[src/rtl/prior_sel_serializer.sv]
// Serializes a flagged lane vector into one beat per flagged lane, in priority order,
// with an optional default lane emitted when no flag is set.
module prior_sel_serializer #(
  parameter int BIT_WIDTH          = 2,
  parameter int SEL_SIG_NUMS       = 8,
  parameter int PRIORITY_DIRECTION = 1,
  parameter int DEFAULT_INPUT_EN   = 0,
  localparam int DEF   = (DEFAULT_INPUT_EN != 0) ? 1 : 0,
  localparam int IDX_W = $clog2(SEL_SIG_NUMS + DEF),
  localparam int CNT_W = $clog2(SEL_SIG_NUMS + 1),
  localparam int DW    = BIT_WIDTH * (SEL_SIG_NUMS + DEF)
) (
  input  logic                    clk,
  input  logic                    rst_n,
  input  logic                    in_valid,
  output logic                    in_ready,
  input  logic [SEL_SIG_NUMS-1:0] sel,
  input  logic [DW-1:0]           in,
  output logic                    out_valid,
  input  logic                    out_ready,
  output logic [IDX_W-1:0]        out_idx,
  output logic [BIT_WIDTH-1:0]    out_val,
  output logic                    out_last,
  output logic                    out_dflt,
  output logic                    done,
  output logic [CNT_W-1:0]        count
);

  typedef enum logic {IDLE, BUSY} state_e;

  state_e                  state_q, state_d;
  logic                    dflt_q, dflt_d;
  logic [SEL_SIG_NUMS-1:0] pend_q, pend_d;
  logic [DW-1:0]           data_q, data_d;
  logic [CNT_W-1:0]        count_q, count_d;
  logic                    done_q, done_d;

  logic [IDX_W-1:0] pri_idx;
  logic [IDX_W-1:0] beat_idx;
  logic             pend_one;
  logic             busy;

  // Single-pass priority encode: the last matching lane in scan order wins.
  // NOTE: every always_comb output gets a default first so no path leaves it unassigned (no latch).
  always_comb begin
    pri_idx = '0;
    if (PRIORITY_DIRECTION >= 0) begin
      for (int i = 0; i < SEL_SIG_NUMS; i++)
        if (pend_q[i]) pri_idx = IDX_W'(i);
    end else begin
      for (int i = SEL_SIG_NUMS - 1; i >= 0; i--)
        if (pend_q[i]) pri_idx = IDX_W'(i);
    end
  end

  assign pend_one = (pend_q != '0) && ((pend_q & (pend_q - SEL_SIG_NUMS'(1))) == '0);
  assign busy     = (state_q == BUSY);
  assign beat_idx = dflt_q ? IDX_W'(SEL_SIG_NUMS) : pri_idx;

  assign in_ready  = (state_q == IDLE);
  assign out_valid = busy;
  assign out_idx   = busy ? beat_idx : '0;
  assign out_val   = busy ? data_q[beat_idx*BIT_WIDTH +: BIT_WIDTH] : '0;
  assign out_last  = busy & (dflt_q | pend_one);
  assign out_dflt  = busy & dflt_q;
  assign done      = done_q;
  assign count     = count_q;

  always_comb begin
    state_d = state_q;
    dflt_d  = dflt_q;
    pend_d  = pend_q;
    data_d  = data_q;
    count_d = count_q;
    done_d  = 1'b0;
    unique case (state_q)
      IDLE: begin
        if (in_valid) begin
          pend_d  = sel;
          data_d  = in;
          count_d = '0;
          dflt_d  = 1'b0;
          if (sel != '0) begin
            state_d = BUSY;
          end else if (DEF != 0) begin
            state_d = BUSY;
            dflt_d  = 1'b1;
          end else begin
            done_d = 1'b1;
          end
        end
      end
      BUSY: begin
        if (out_ready) begin
          pend_d = pend_q & ~(SEL_SIG_NUMS'(1) << pri_idx);
          if (!dflt_q) count_d = count_q + CNT_W'(1);
          if (out_last) begin
            state_d = IDLE;
            dflt_d  = 1'b0;
            done_d  = 1'b1;
          end
        end
      end
      default: state_d = IDLE;
    endcase
  end

  // NOTE: state registers use non-blocking assignments so all flops update from pre-edge values.
  always_ff @(posedge clk or negedge rst_n) begin
    if (!rst_n) begin
      state_q <= IDLE;
      dflt_q  <= 1'b0;
      pend_q  <= '0;
      data_q  <= '0;
      count_q <= '0;
      done_q  <= 1'b0;
    end else begin
      state_q <= state_d;
      dflt_q  <= dflt_d;
      pend_q  <= pend_d;
      data_q  <= data_d;
      count_q <= count_d;
      done_q  <= done_d;
    end
  end

endmodule

[config.mk]
export PLATFORM = asap7
export DESIGN_NAME = prior_sel_serializer
export DESIGN_NICKNAME = d
export VERILOG_FILES = /design/src/rtl/prior_sel_serializer.sv
export SDC_FILE = /design/constraint.sdc
export NUM_CORES = 1
export LEC_CHECK = 0
export ABC_AREA = 1
export BUFFER_PORTS_ARGS = -buffer_cell BUFx4_ASAP7_75t_R
export CAP_MARGIN = 20
export CORE_ASPECT_RATIO = 1.4
export CORE_MARGIN = 1.2
export CORE_UTILIZATION = 45
export CORNER = WC
export CTS_CLUSTER_SIZE = 14
export DETAILED_ROUTE_END_ITERATION = 10
export PLACE_DENSITY = 0.68
export SLEW_MARGIN = 20
export SYNTH_ARGS = -nofsm -noshare
export SYNTH_HDL_FRONTEND = slang
export SYNTH_SLANG_ARGS = --single-unit
[constraint.sdc]
# times in ps, capacitances in fF
create_clock -name clk -period 563 [get_ports clk]
set_input_delay 112.6 -clock clk [delete_from_list [all_inputs] [get_ports clk]]
set_output_delay 112.6 -clock clk [all_outputs]
set_load 3 [all_outputs]
After elaboration in Yosys (flattened, before gate mapping) --
Index checks and enable logic that the tools add are counted.
Word-level totals: output and inout bits 14, register bits 31, bits of input ports 28
Cells by class: shifts and indexed selects 2, bitwise logic cells 7, add/subtract/negate cells 2, reductions and logical operators 8, equality and inequality tests 4, mux-type cells 31
Operators by type and width (count):
- $mux 3 | 6
- $and 8x8->8 | 2
- $mux 8 | 2
- $pmux 8 s2 | 1
- $reduce_bool 8->1 | 2
- $shiftx 16x5->2 | 1
- $mux 1 | 12
- $mux 4 | 3
- $logic_not 8->1 | 1
- $ne 2x2->1 const B | 4
- $not 8->8 | 1
- $pmux 4 s2 | 1
- $shl 1x3->8 const A | 1
- $sub 8x1->8 const B | 1
- $mux 2 | 3
- $pmux 1 s2 | 3
- $reduce_and 3->1 | 2
- $add 4x1->4 const B | 1
- $reduce_and 2->1 | 2
- $and 1x1->1 | 2
- $logic_and 1x1->1 | 1
- $not 1->1 | 1
- $or 1x1->1 | 1

Depth between registers and ports, before layout --
Gate-level depths: netlist (run 1).
depth in word-level cells 12, mapped depth 10, mapped depth without buffers 9

Least setup slack after synthesis (run 1) --
Ideal clock, no wire load.
kind register -> output, start register pend_q[2], end output out_val[0], slack 82.8 ps, arrival time 367.6 ps, stages on the path, launching flop included 9, path buffers 0, cells stage by stage DFFASRHQNx1 > INVx3 > OAI21x1 > AOI21x1 > OAI21x1 > OAI21x1 > NOR2x1 > OAI21x1 > NAND2x2
On the way: longest elaborated chain between the ends 9
RTL lines:
- start: declaration | RTL line 33 | logic [SEL_SIG_NUMS-1:0] pend_q, pend_d;
- start signal: assignment | RTL line 120 | pend_q <= pend_d;
- $mux 2 (2 in series) | RTL line 49 | if (pend_q[i]) pri_idx = IDX_W'(i);
- $mux 3 (4 in series) | RTL line 49
- $mux 3 | RTL line 58 | assign beat_idx = dflt_q ? IDX_W'(SEL_SIG_NUMS) : pri_idx;
- $shiftx 16x5->2 | RTL line 63 | assign out_val = busy ? data_q[beat_idx*BIT_WIDTH +: BIT_WIDTH] : '0;
- $mux 2 | RTL line 63
- end: declaration | RTL line 22 | output logic [BIT_WIDTH-1:0] out_val,
No other way between the ends.

Final worst setup path (run 1) --
start register pend_q[3], end output out_val[1]
On the way: longest elaborated chain between the ends 8
RTL lines (RTL line):
- $mux 2 | 49
- $mux 3 (4 in series) | 49
- $mux 3 | 58
- $shiftx 16x5->2 | 63
- $mux 2 | 63
No other way between the ends.

==> summary.md, run 1 <==
| Metric | Value |
|---|---|
| Outcome | complete, but fails checks |
| Failing checks | negative setup slack |
| Skew-Pair Late Insertion Delay | around 75 ps |
| M3 WL post-DR | 321 µm |
| GR Layer Usage M4 | 2.48% |
| Cells after Synth | 223 |
| Initial Util | between 40% and 50% |
| Area Growth Syn to Fin | 34.0% |
| Async SR Flop Fraction | between 90% and 100% |
| Final Non-Filler Cells | 384 |
| Routed Wire Length | between 600 and 700 µm |
| CTS max path bufs | 2 |
| Max_slew headroom | between 40% and 50% |
| WL/cell | around 1.6 µm |
| GPL Wtd Cong | ~0.53 |
| VDD IR max | approximately 0.0023 V |
| Skew final | approximately 8.1 ps |
| Primary FF master, synth | DFFASRHQNx1 |
| Vias in the first global route | 2184 |
| Share of cells above drive strength 1 | between 30 and 40% |
| FF+latch area | approximately 11 µm² |
| CTS H-Tree Depth | 2 |
| Reg clk slew, reported paths | roughly 44 ps |
| Initial DRC Count | 23 |
| Post-DRT Antenna Nets | 0 |
| Final period util | 100% |
| Leakage | ~370 nW |
| Row cnt | 34 |
| Drt pass-1 iters | 3 |
| Fin util | 62.3% |
| Synth area leaders | DFFASRHQNx1, AO21x1, OAI21x1 |
| Unrepaired setup endpoints after global routing | yes |
| Synth warn | 1 |
| Seq/Total Area, Yosys | between 40 and 50% |
| Final net count | about 340 |
| CP arrival | between 400 and 500 ps |
| CP required | about 450 ps |
| Vias per cell | between 5 and 6 |
| Synthesized area | roughly 28 µm² |
| Min cycle time layout | 565 ps |
| Pwr per Cell Area | ~11000 mW/mm² |
| M2 Usage GRT | between 10% and 20% |
| IO Pins | 42 |
| Syn_area_per_cell | 0.127 µm² |
| Final hold slack | 49.2 ps |
| Number of fillers in the final layout | around 360 |
| I/O Buffers | 40 |
| Num CTS Buffers | 5 |
| Synth top area share | 40.1% |
| GRT Total Usage | 7.46% |
| Yosys cell types | 32 |
| FF+latch count, synth | 30 |
| Cells after DPL | around 350 |
| Critical path class | flop to primary output |
| Hold Path Class | primary input to asynchronous set/reset pin |
| DR WL M4 | 59 µm |
| Total power | slightly above 0.0004 W |
| CTS tree | done |
| Final Hold Fails | 0 |
| Global-route wire length before repair | 995 µm |
| Die Area | about 110 µm² |
| Slew Viols, Final | 0 |
| Place WS | roughly 19 ps |
| WL M2 | roughly 220 µm |
| Setup Viol. Count Final | 2 |
| Fmax | 1770 MHz |
| Pin count of the biggest net entering global routing | 31 |
| Drt drc | 0 |
| Root Buffer | BUFx2 |
| Via Count | 2257 |
| Placeable Area | 61.0 µm² |
| Multi-input gate area | 13.9 µm² |
| Setup crit end kind | primary output |
| Worst Tran Pin Value | roughly 170 ps |
| Diodes inserted | 0 |
| Setup WS post-layout | -1.99 ps |
| Die Span Y | between 10 and 15 µm |
| GR Util M3 | 16.1% |
| Max-cap violations | 0 |
| Gr ovfl total | 0 |
| Most Crowded Layer GR | M3 |
| HPWL Detailed | roughly 460 µm |
| Sink Count | 30 |
| Die width | 9.11 µm |
| CP Max Fanout | 4 |
| CP Launch Type | flop |
| Synth area leader | DFFASRHQNx1 |
-- state kept, by name, summed over array words and instances, names as in the netlist --
register,cells
data_q,16
pend_q,8
out_valid,1
done,1
count,4
-- metal layers --
metal	share of wire (%)	up-vias
M7	0	-
M2	35	1236
M1	-	869
M3	51	131
M5	4.0	0
M4	9.4	21
M6	0	0
-- cells by family (layout without fill, tap and decap cells) --
family                 after synthesis  in the layout  share of synthesized area, %
AND/OR/NAND/NOR                     72             72                          24.6
other                                2             31                         0.308
flip-flops                          30             30                          40.1
AO/OA/AOI/OAI                       65             65                          24.3
buffers and inverters               54            118                          10.6
-- placed cells by master (no fill, tap or decap), drive strengths merged --
cell,count
AND3,18
OR4,2
OA21,3
NOR2,23
INV,40
AO21,26
AO32,3
NAND3,1
AOI22,2
AND2,4
BUF,78
AOI21,10
OAI22,1
DFFASRHQN,30
TIEHI,30
TIELO,1
OR3,2
AO22,1
NOR3,2
OAI21,17
OA211,2
NAND2,20
-- worst paths after layout --
path                                start          to  slack [ps]  depth (start not counted)
worst max-delay path            pend_q[3]  out_val[1]          -2                         10
worst min-delay path                rst_n   data_q[2]          49                          1
worst max register to register  pend_q[2]   pend_q[0]         108                         11
worst min register to register  pend_q[0]   pend_q[0]          97                          1
max in group asynchronous           rst_n   pend_q[7]         475                          1
min in group clk                   sel[0]   pend_q[0]          73                          3
-- cell type report --
cell class	instances	share of cell area, %
clock buffer	8	2.15
inverter	40	4.87
tap	68	5.22
sequential	30	29.9
multi-input combinational	137	36.5
timing repair buffer	70	17.7
tie	31	3.57
-- critical path: stages (launching register included) --
cell and delay, ps:
DFFASRHQNx1 113, BUFx3 47, OAI21x1 15, AOI21x1 23, OAI21x1 29, BUFx3 40, OAI21x1 17, NOR2x1 20
OAI21x1 21, NAND2x2 24, BUFx6f 28
-- synth_stat cells, types with 2 or more instances --
library cell,count
AND3x1,18
OR4x1,2
INVx2,2
AND2x2,2
NAND2x1,16
BUFx3,3
OA211x2,2
INVx3,2
DFFASRHQNx1,30
NOR2x1,22
BUFx2,9
AOI22x1,2
NOR3x1,2
INVx1,36
OR3x1,2
AO21x1,25
AOI21x1,10
OA21x2,3
OAI21x1,17
AO32x1,3
NAND2x2,4
-- where the power goes --
group / internal (W) / total, W / switching [W]
clock: 0.0000189 / 0.0000355 / 0.0000167
combinational: 0.000130 / 0.000283 / 0.000153
sequential: 0.0000802 / 0.0000931 / 0.0000129
-- through the flow --
step           TNS, ps  area [µm²]
3_3_place_gp         0        35.0
4_1_cts          -12.0        37.6
2_1_floorplan        0        29.6
3_5_place_dp         0        35.0
6_report         -2.98        38.0
5_1_grt          -64.2        38.0
-- what timing repair did --
item,in CTS,in global routing
endpoints found under the setup margin,3,3
pin swaps,7,8
setup buffers,19,2
resized for setup,4,7
hold buffers,0,0
cloned,1,1
Power figures use the tool's default switching activity.
==> run 2, diff against run 1 <==
- CORE_UTILIZATION: 45 -> 25
- PLACE_DENSITY: 0.68 -> unset
- REMOVE_ABC_BUFFERS: unset -> 1
==> summary.md, run 2 (same netlist as run 1, synthesis figures left out) <==
| Metric | Value |
|---|---|
| IO Pins | 42 (unchanged) |
| CP Launch Type | flop |
| Vias in the first global route | 2155 (-1.3%) |
| GPL Wtd Cong | 0.558 (+6.1%) |
| Die Span Y | 15.0 µm (+27%) |
| Hold_buf cts | 0 (unchanged) |
| Final Hold Fails | 0 (unchanged) |
| Setup Viol. Count Final | 2 (unchanged) |
| Initial DRC Count | 52 (+130%) |
| Failing checks | negative setup slack |
| Routed Wire Length | 666 µm (+6.1%) |
| Reg2reg start | pend_q[2] |
| CTS tree | done |
| Hold Path Class | primary input to asynchronous set/reset pin |
| I/O Buffers | 40 (unchanged) |
| CTS max path bufs | 2 (unchanged) |
| GRT Total Usage | 4.80% (-2.7 points) |
| Post-DRT Antenna Nets | 0 (unchanged) |
| Initial Util | 25.6% (-21 points) |
| Area Growth Syn to Fin | 38.1% |
| Reg clk slew, reported paths | 32 ps (-12 ps) |
| Placeable Area | 111 µm² (+81%) |
| Max-cap violations | 0 (unchanged) |
| Most common library cell in the layout ignoring fill and taps | BUFx4 |
| Vias per cell | 5.43 (-7.6%) |
| Sink Count | 30 (unchanged) |
| Crit. Startpoint | pend_q[3] |
| Most frequent cells in the layout | BUFx4, INVx1, DFFASRHQNx1, TIEHIx1, AO21x1 |
| WL/cell | 1.64 µm (+0.30%) |
| Setup crit end kind | primary output |
| Setup TNS Final | -5.61 ps (-2.63 ps) |
| Drt drc | 0 (unchanged) |
| Max_slew headroom | 55.4% (+8.7 points) |
| Global-route wire length before repair | 1050 µm (+5.7%) |
| Final net count | 341 (-0.58%) |
| Final period util | 101% (+0.34 points) |
| Via Count | 2205 (-2.3%) |
| Die width | 11.4 µm (+25%) |
| Pin count of the biggest net entering global routing | 31 (unchanged) |
| Setup WS post-layout | -3.89 ps (-1.91 ps) |
| Slew Viols, Final | 0 (unchanged) |
| Num CTS Buffers | 5 (unchanged) |
| VDD IR max | 0.00219 V (-3.6%) |
| Fin util | 35.4% (-27 points) |
| Skew-Pair Late Insertion Delay | 79 ps (+3 ps) |
| Outcome | complete, but fails checks |
| Max reg flops | 16 (unchanged) |
| Register with the most flip-flops | data_q |
| HPWL Detailed | 497 µm (+8.8%) |
| Unrepaired setup endpoints after global routing | yes |
| Leakage | 382 nW (+2.3%) |
| Gr ovfl total | 0 (unchanged) |
| Min cycle time layout | 567 ps (+1.91 ps) |
| Critical path class | flop to primary output |
| Share of cells above drive strength 1 | 32.8% (+1.8 points) |
| Drt pass-1 iters | 4 (+1) |
| Root Buffer | BUFx4 |
| Skew final | 4.57 ps (-3.49 ps) |
| CP required | 450 ps (about the same) |
| CTS H-Tree Depth | 2 (unchanged) |
| CP Max Fanout | 5 (+1) |
| CP arrival | 454 ps (+2 ps) |
| Die Area | 171 µm² (+59%) |
| Row cnt | 46 (+35%) |
| Diodes inserted | 0 (unchanged) |
| Worst Tran Pin Value | 143 ps (-27.7 ps) |
| Pwr per Cell Area | 10900 mW/mm² (+0.21%) |
| Fmax | 1760 MHz (-0.34%) |
run 2: timing repair:
item,4_1_cts,5_1_grt
pin swaps,21,12
setup endpoints to repair,5,4
hold endpoints to repair,0,0
cloned,1,0
gates resized for setup,16,3
setup buffers,15,4
run 2: metrics by stage:
| step | hold WS, ps | worst slack (ps) | cells | power [W] | instance area [µm²] |
|---|---|---|---|---|---|
| floorplan | 84.4 | -5.29 | 238 | 0.000280 | 28.4 |
| global placement | 96.3 | 30.5 | 379 | 0.000339 | 35.9 |
| detailed placement | 95.5 | 22.8 | 379 | 0.000340 | 35.9 |
| CTS | 50.7 | -12.7 | 402 | 0.000422 | 38.7 |
| global route | 48.3 | -22.5 | 406 | 0.000444 | 39.2 |
| finish | 49.4 | -3.89 | 406 | 0.000425 | 39.2 |
run 2: layout make-up:
cell class	count	area (µm²)
inverter	40	1.84
clock inverter	2	0.190
fill	553	71.5
clock buffer	6	0.714
sequential	30	11.4
multi-input combinational	137	14.3
tie	31	1.36
timing repair buffer	68	6.66
tap	92	2.68
run 2: report_power, final:
group | total, W | switching, W | internal (W)
Sequential | 0.0000955 | 0.0000150 | 0.0000804
Clock | 0.0000394 | 0.0000194 | 0.0000200
Combinational | 0.000291 | 0.000157 | 0.000133
run 2: path summary, 6_finish.rpt:
path | end | slack [ps] | cells after the start
worst max-delay path | out_val[1] | -4 | 10
worst min-delay path | data_q[1] | 49 | 1
worst max register to register | pend_q[0] | 129 | 9
worst min register to register | pend_q[0] | 98 | 1
max in group asynchronous | count[0] | 480 | 1
min in group clk | pend_q[0] | 69 | 3
run 2: worst max-delay path: stages (launching register included):
cell	delay, ps
DFFASRHQNx1	103
INVx1	30
AOI21x1	27
OAI21x1	20
AOI21x1	34
BUFx6f	45
NAND2x2	17
AOI21x1	20
OAI21x1	22
NAND2x2	24
BUFx6f	28
run 2: per-layer routing:
layer / share of wire [%] / global-route usage, % / wire (µm) / up-vias
M7: 0 / 0 / 0 / -
M1: - / - / - / 865
M4: 9.5 / 1.91 / 63 / 27
M3: 51 / 10.1 / 340 / 120
M5: 4.4 / 1.67 / 29 / 2
M2: 35 / 9.60 / 232 / 1191
M6: 0 / 0 / 0 / 0
==> run 3, diff against run 2 <==
- GPL_TIMING_DRIVEN: unset -> 0
- SKIP_CTS_REPAIR_TIMING: unset -> 1
==> summary.md, run 3 (same netlist as run 1, synthesis figures left out) <==
| Metric | Value |
|---|---|
| Outcome | complete, but fails checks |
| Failing checks | negative setup slack |
| CTS max path bufs | 2 (unchanged) |
| Skew-Pair Late Insertion Delay | 77 ps (-2 ps) |
| Setup WS post-layout | -33.4 ps (-29.5 ps) |
| GR Layer Usage M4 | 1.94% (+0.023 points) |
| GPL Wtd Cong | 0.548 (-1.8%) |
| Setup TNS Final | -77.2 ps (-71.6 ps) |
| Initial DRC Count | 25 (-52%) |
| Setup crit end kind | primary output |
| Place WS | -11.0 ps (-33.8 ps) |
| Most common library cell in the layout ignoring fill and taps | BUFx4 |
| Skew final | 4.02 ps (-0.544 ps) |
| Share of cells above drive strength 1 | 30.4% (-2.4 points) |
| Total power | 0.000405 W (-4.7%) |
| GR Util M3 | 8.48% (-1.6 points) |
| IO Pins | 42 (unchanged) |
| Leakage | 366 nW (-4.0%) |
| Pwr per Cell Area | 10600 mW/mm² (-2.5%) |
| Most Crowded Layer GR | M2 |
| Global-route wire length before repair | 965 µm (-8.3%) |
| Post-DRT Antenna Nets | 0 (unchanged) |
| Gr ovfl total | 0 (unchanged) |
| Routed Wire Length | 620 µm (-6.9%) |
| Die width | 11.4 µm (unchanged) |
| Critical path class | flop to primary output |
| CP required | 450 ps (about the same) |
| Max reg flops | 16 (unchanged) |
| Worst Tran Pin Value | 137 ps (-5.40 ps) |
| Die Area | 171 µm² (unchanged) |
| Min cycle time layout | 596 ps (+29.5 ps) |
| Reg2reg setup slack | 123 ps (-6 ps) |
| HPWL Detailed | 470 µm (-5.5%) |
| Drt pass-1 iters | 4 (unchanged) |
| Root Buffer | BUFx4 |
| Drt drc | 0 (unchanged) |
| GRT Total Usage | 4.34% (-0.46 points) |
| Worst path max stage delay | 97 ps (-6 ps) |
| Final Non-Filler Cells | 401 (-1.2%) |
| M2 Usage GRT | 9.36% (-0.24 points) |
| WL/cell | 1.55 µm (-5.7%) |
| Final period util | 106% (+5.2 points) |
| Area Growth Syn to Fin | 35.0% |
| Hold Path Class | primary input to asynchronous set/reset pin |
| Critical Path Most Common Cell | OAI21x1 |
| Max-cap violations | 0 (unchanged) |
| Num CTS Buffers | 5 (unchanged) |
| CP Max Fanout | 4 (-1) |
| CTS H-Tree Depth | 2 (unchanged) |
| Register with the most flip-flops | data_q |
| CP max-delay cell | DFFASRHQNx1 |
| Sink Count | 30 (unchanged) |
| I/O Buffers | 40 (unchanged) |
| Initial Util | 25.6% (unchanged) |
| Slew Viols, Final | 0 (unchanged) |
| Die Span Y | 15.0 µm (unchanged) |
| Worst-path cell chain | BUFx3 -> INVx3 -> OAI21x1 -> AOI21x1 -> OAI21x1 -> BUFx3 -> OAI21x1 -> NOR2x1 -> OAI21x1 -> NAND2x2 -> BUFx6f |
| Final Hold Fails | 0 (unchanged) |
| VDD IR max | 0.00235 V (+7.2%) |
| Final net count | 336 (-1.5%) |
| Reg clk slew, reported paths | 30 ps (-2 ps) |
| CP arrival | 484 ps (+29 ps) |
| Fmax | 1680 MHz (-4.9%) |
| CTS tree | done |
| Most frequent cells in the layout | BUFx4, INVx1, DFFASRHQNx1, TIEHIx1, AO21x1 |
| CP Launch Type | flop |
| Setup Viol. Count Final | 3 (+1) |
| Vias in the first global route | 1996 (-7.4%) |
| Diodes inserted | 0 (unchanged) |
| Max_slew headroom | 57.1% (+1.7 points) |
| Unrepaired setup endpoints after global routing | yes |
| Final hold slack | 49.1 ps (-0.246 ps) |
| Pin count of the biggest net entering global routing | 31 (unchanged) |
| Cells after DPL | 373 (-1.6%) |
| Vias per cell | 5.41 (-0.31%) |
| Row cnt | 46 (unchanged) |
| Via Count | 2171 (-1.5%) |
| Placeable Area | 111 µm² (unchanged) |
-- run 3: critical path, delay by kind of cell, from the launching register on --
kind / cells / cell delay (ps)
buffers and inverters: 4 / 136
AOI/OAI and AO/OA: 5 / 134
DFF: 1 / 97
and+or+nand+nor: 2 / 37
-- run 3: metal layers --
layer / wire [µm] / vias up
M2: 236 / 1182
M4: 57 / 19
M1: - / 855
M5: 22 / 0
M3: 304 / 115
M6: 0 / 0
M7: 0 / -
-- run 3: cell type report --
cell class | count | area [µm²]
Timing Repair Buffer | 63 | 6.27
Inverter | 40 | 1.87
Clock inverter | 1 | 0.0729
Multi-Input combinational cell | 137 | 14.0
Tie cell | 31 | 1.36
Tap cell | 92 | 2.68
Sequential cell | 30 | 11.4
Clock buffer | 7 | 0.656
Fill cell | 560 | 72.4
-- run 3: metrics by stage --
stage / cell area, µm² / utilization, %
6_report: 38.3 / 34.6
4_1_cts: 36.3 / 32.8
5_1_grt: 38.3 / 34.6
3_3_place_gp: 35.2 / 31.8
2_1_floorplan: 28.4 / -
3_5_place_dp: 35.6 / 32.2
-- run 3: path summary, 6_finish.rpt --
check,from,end,depth (start not counted)
worst max-delay path,pend_q[2],out_val[1],11
worst min-delay path,rst_n,data_q[0],1
worst max register to register,pend_q[3],pend_q[0],9
worst min register to register,pend_q[0],pend_q[0],1
max in group asynchronous,rst_n,pend_q[7],1
min in group clk,sel[0],pend_q[0],3
-- run 3: where the power goes --
part	leakage [nW]	switching (W)	total (W)	internal, W
clock	11.2	0.0000169	0.0000327	0.0000158
combinational	287	0.000150	0.000277	0.000127
sequential	68.1	0.0000152	0.0000957	0.0000805
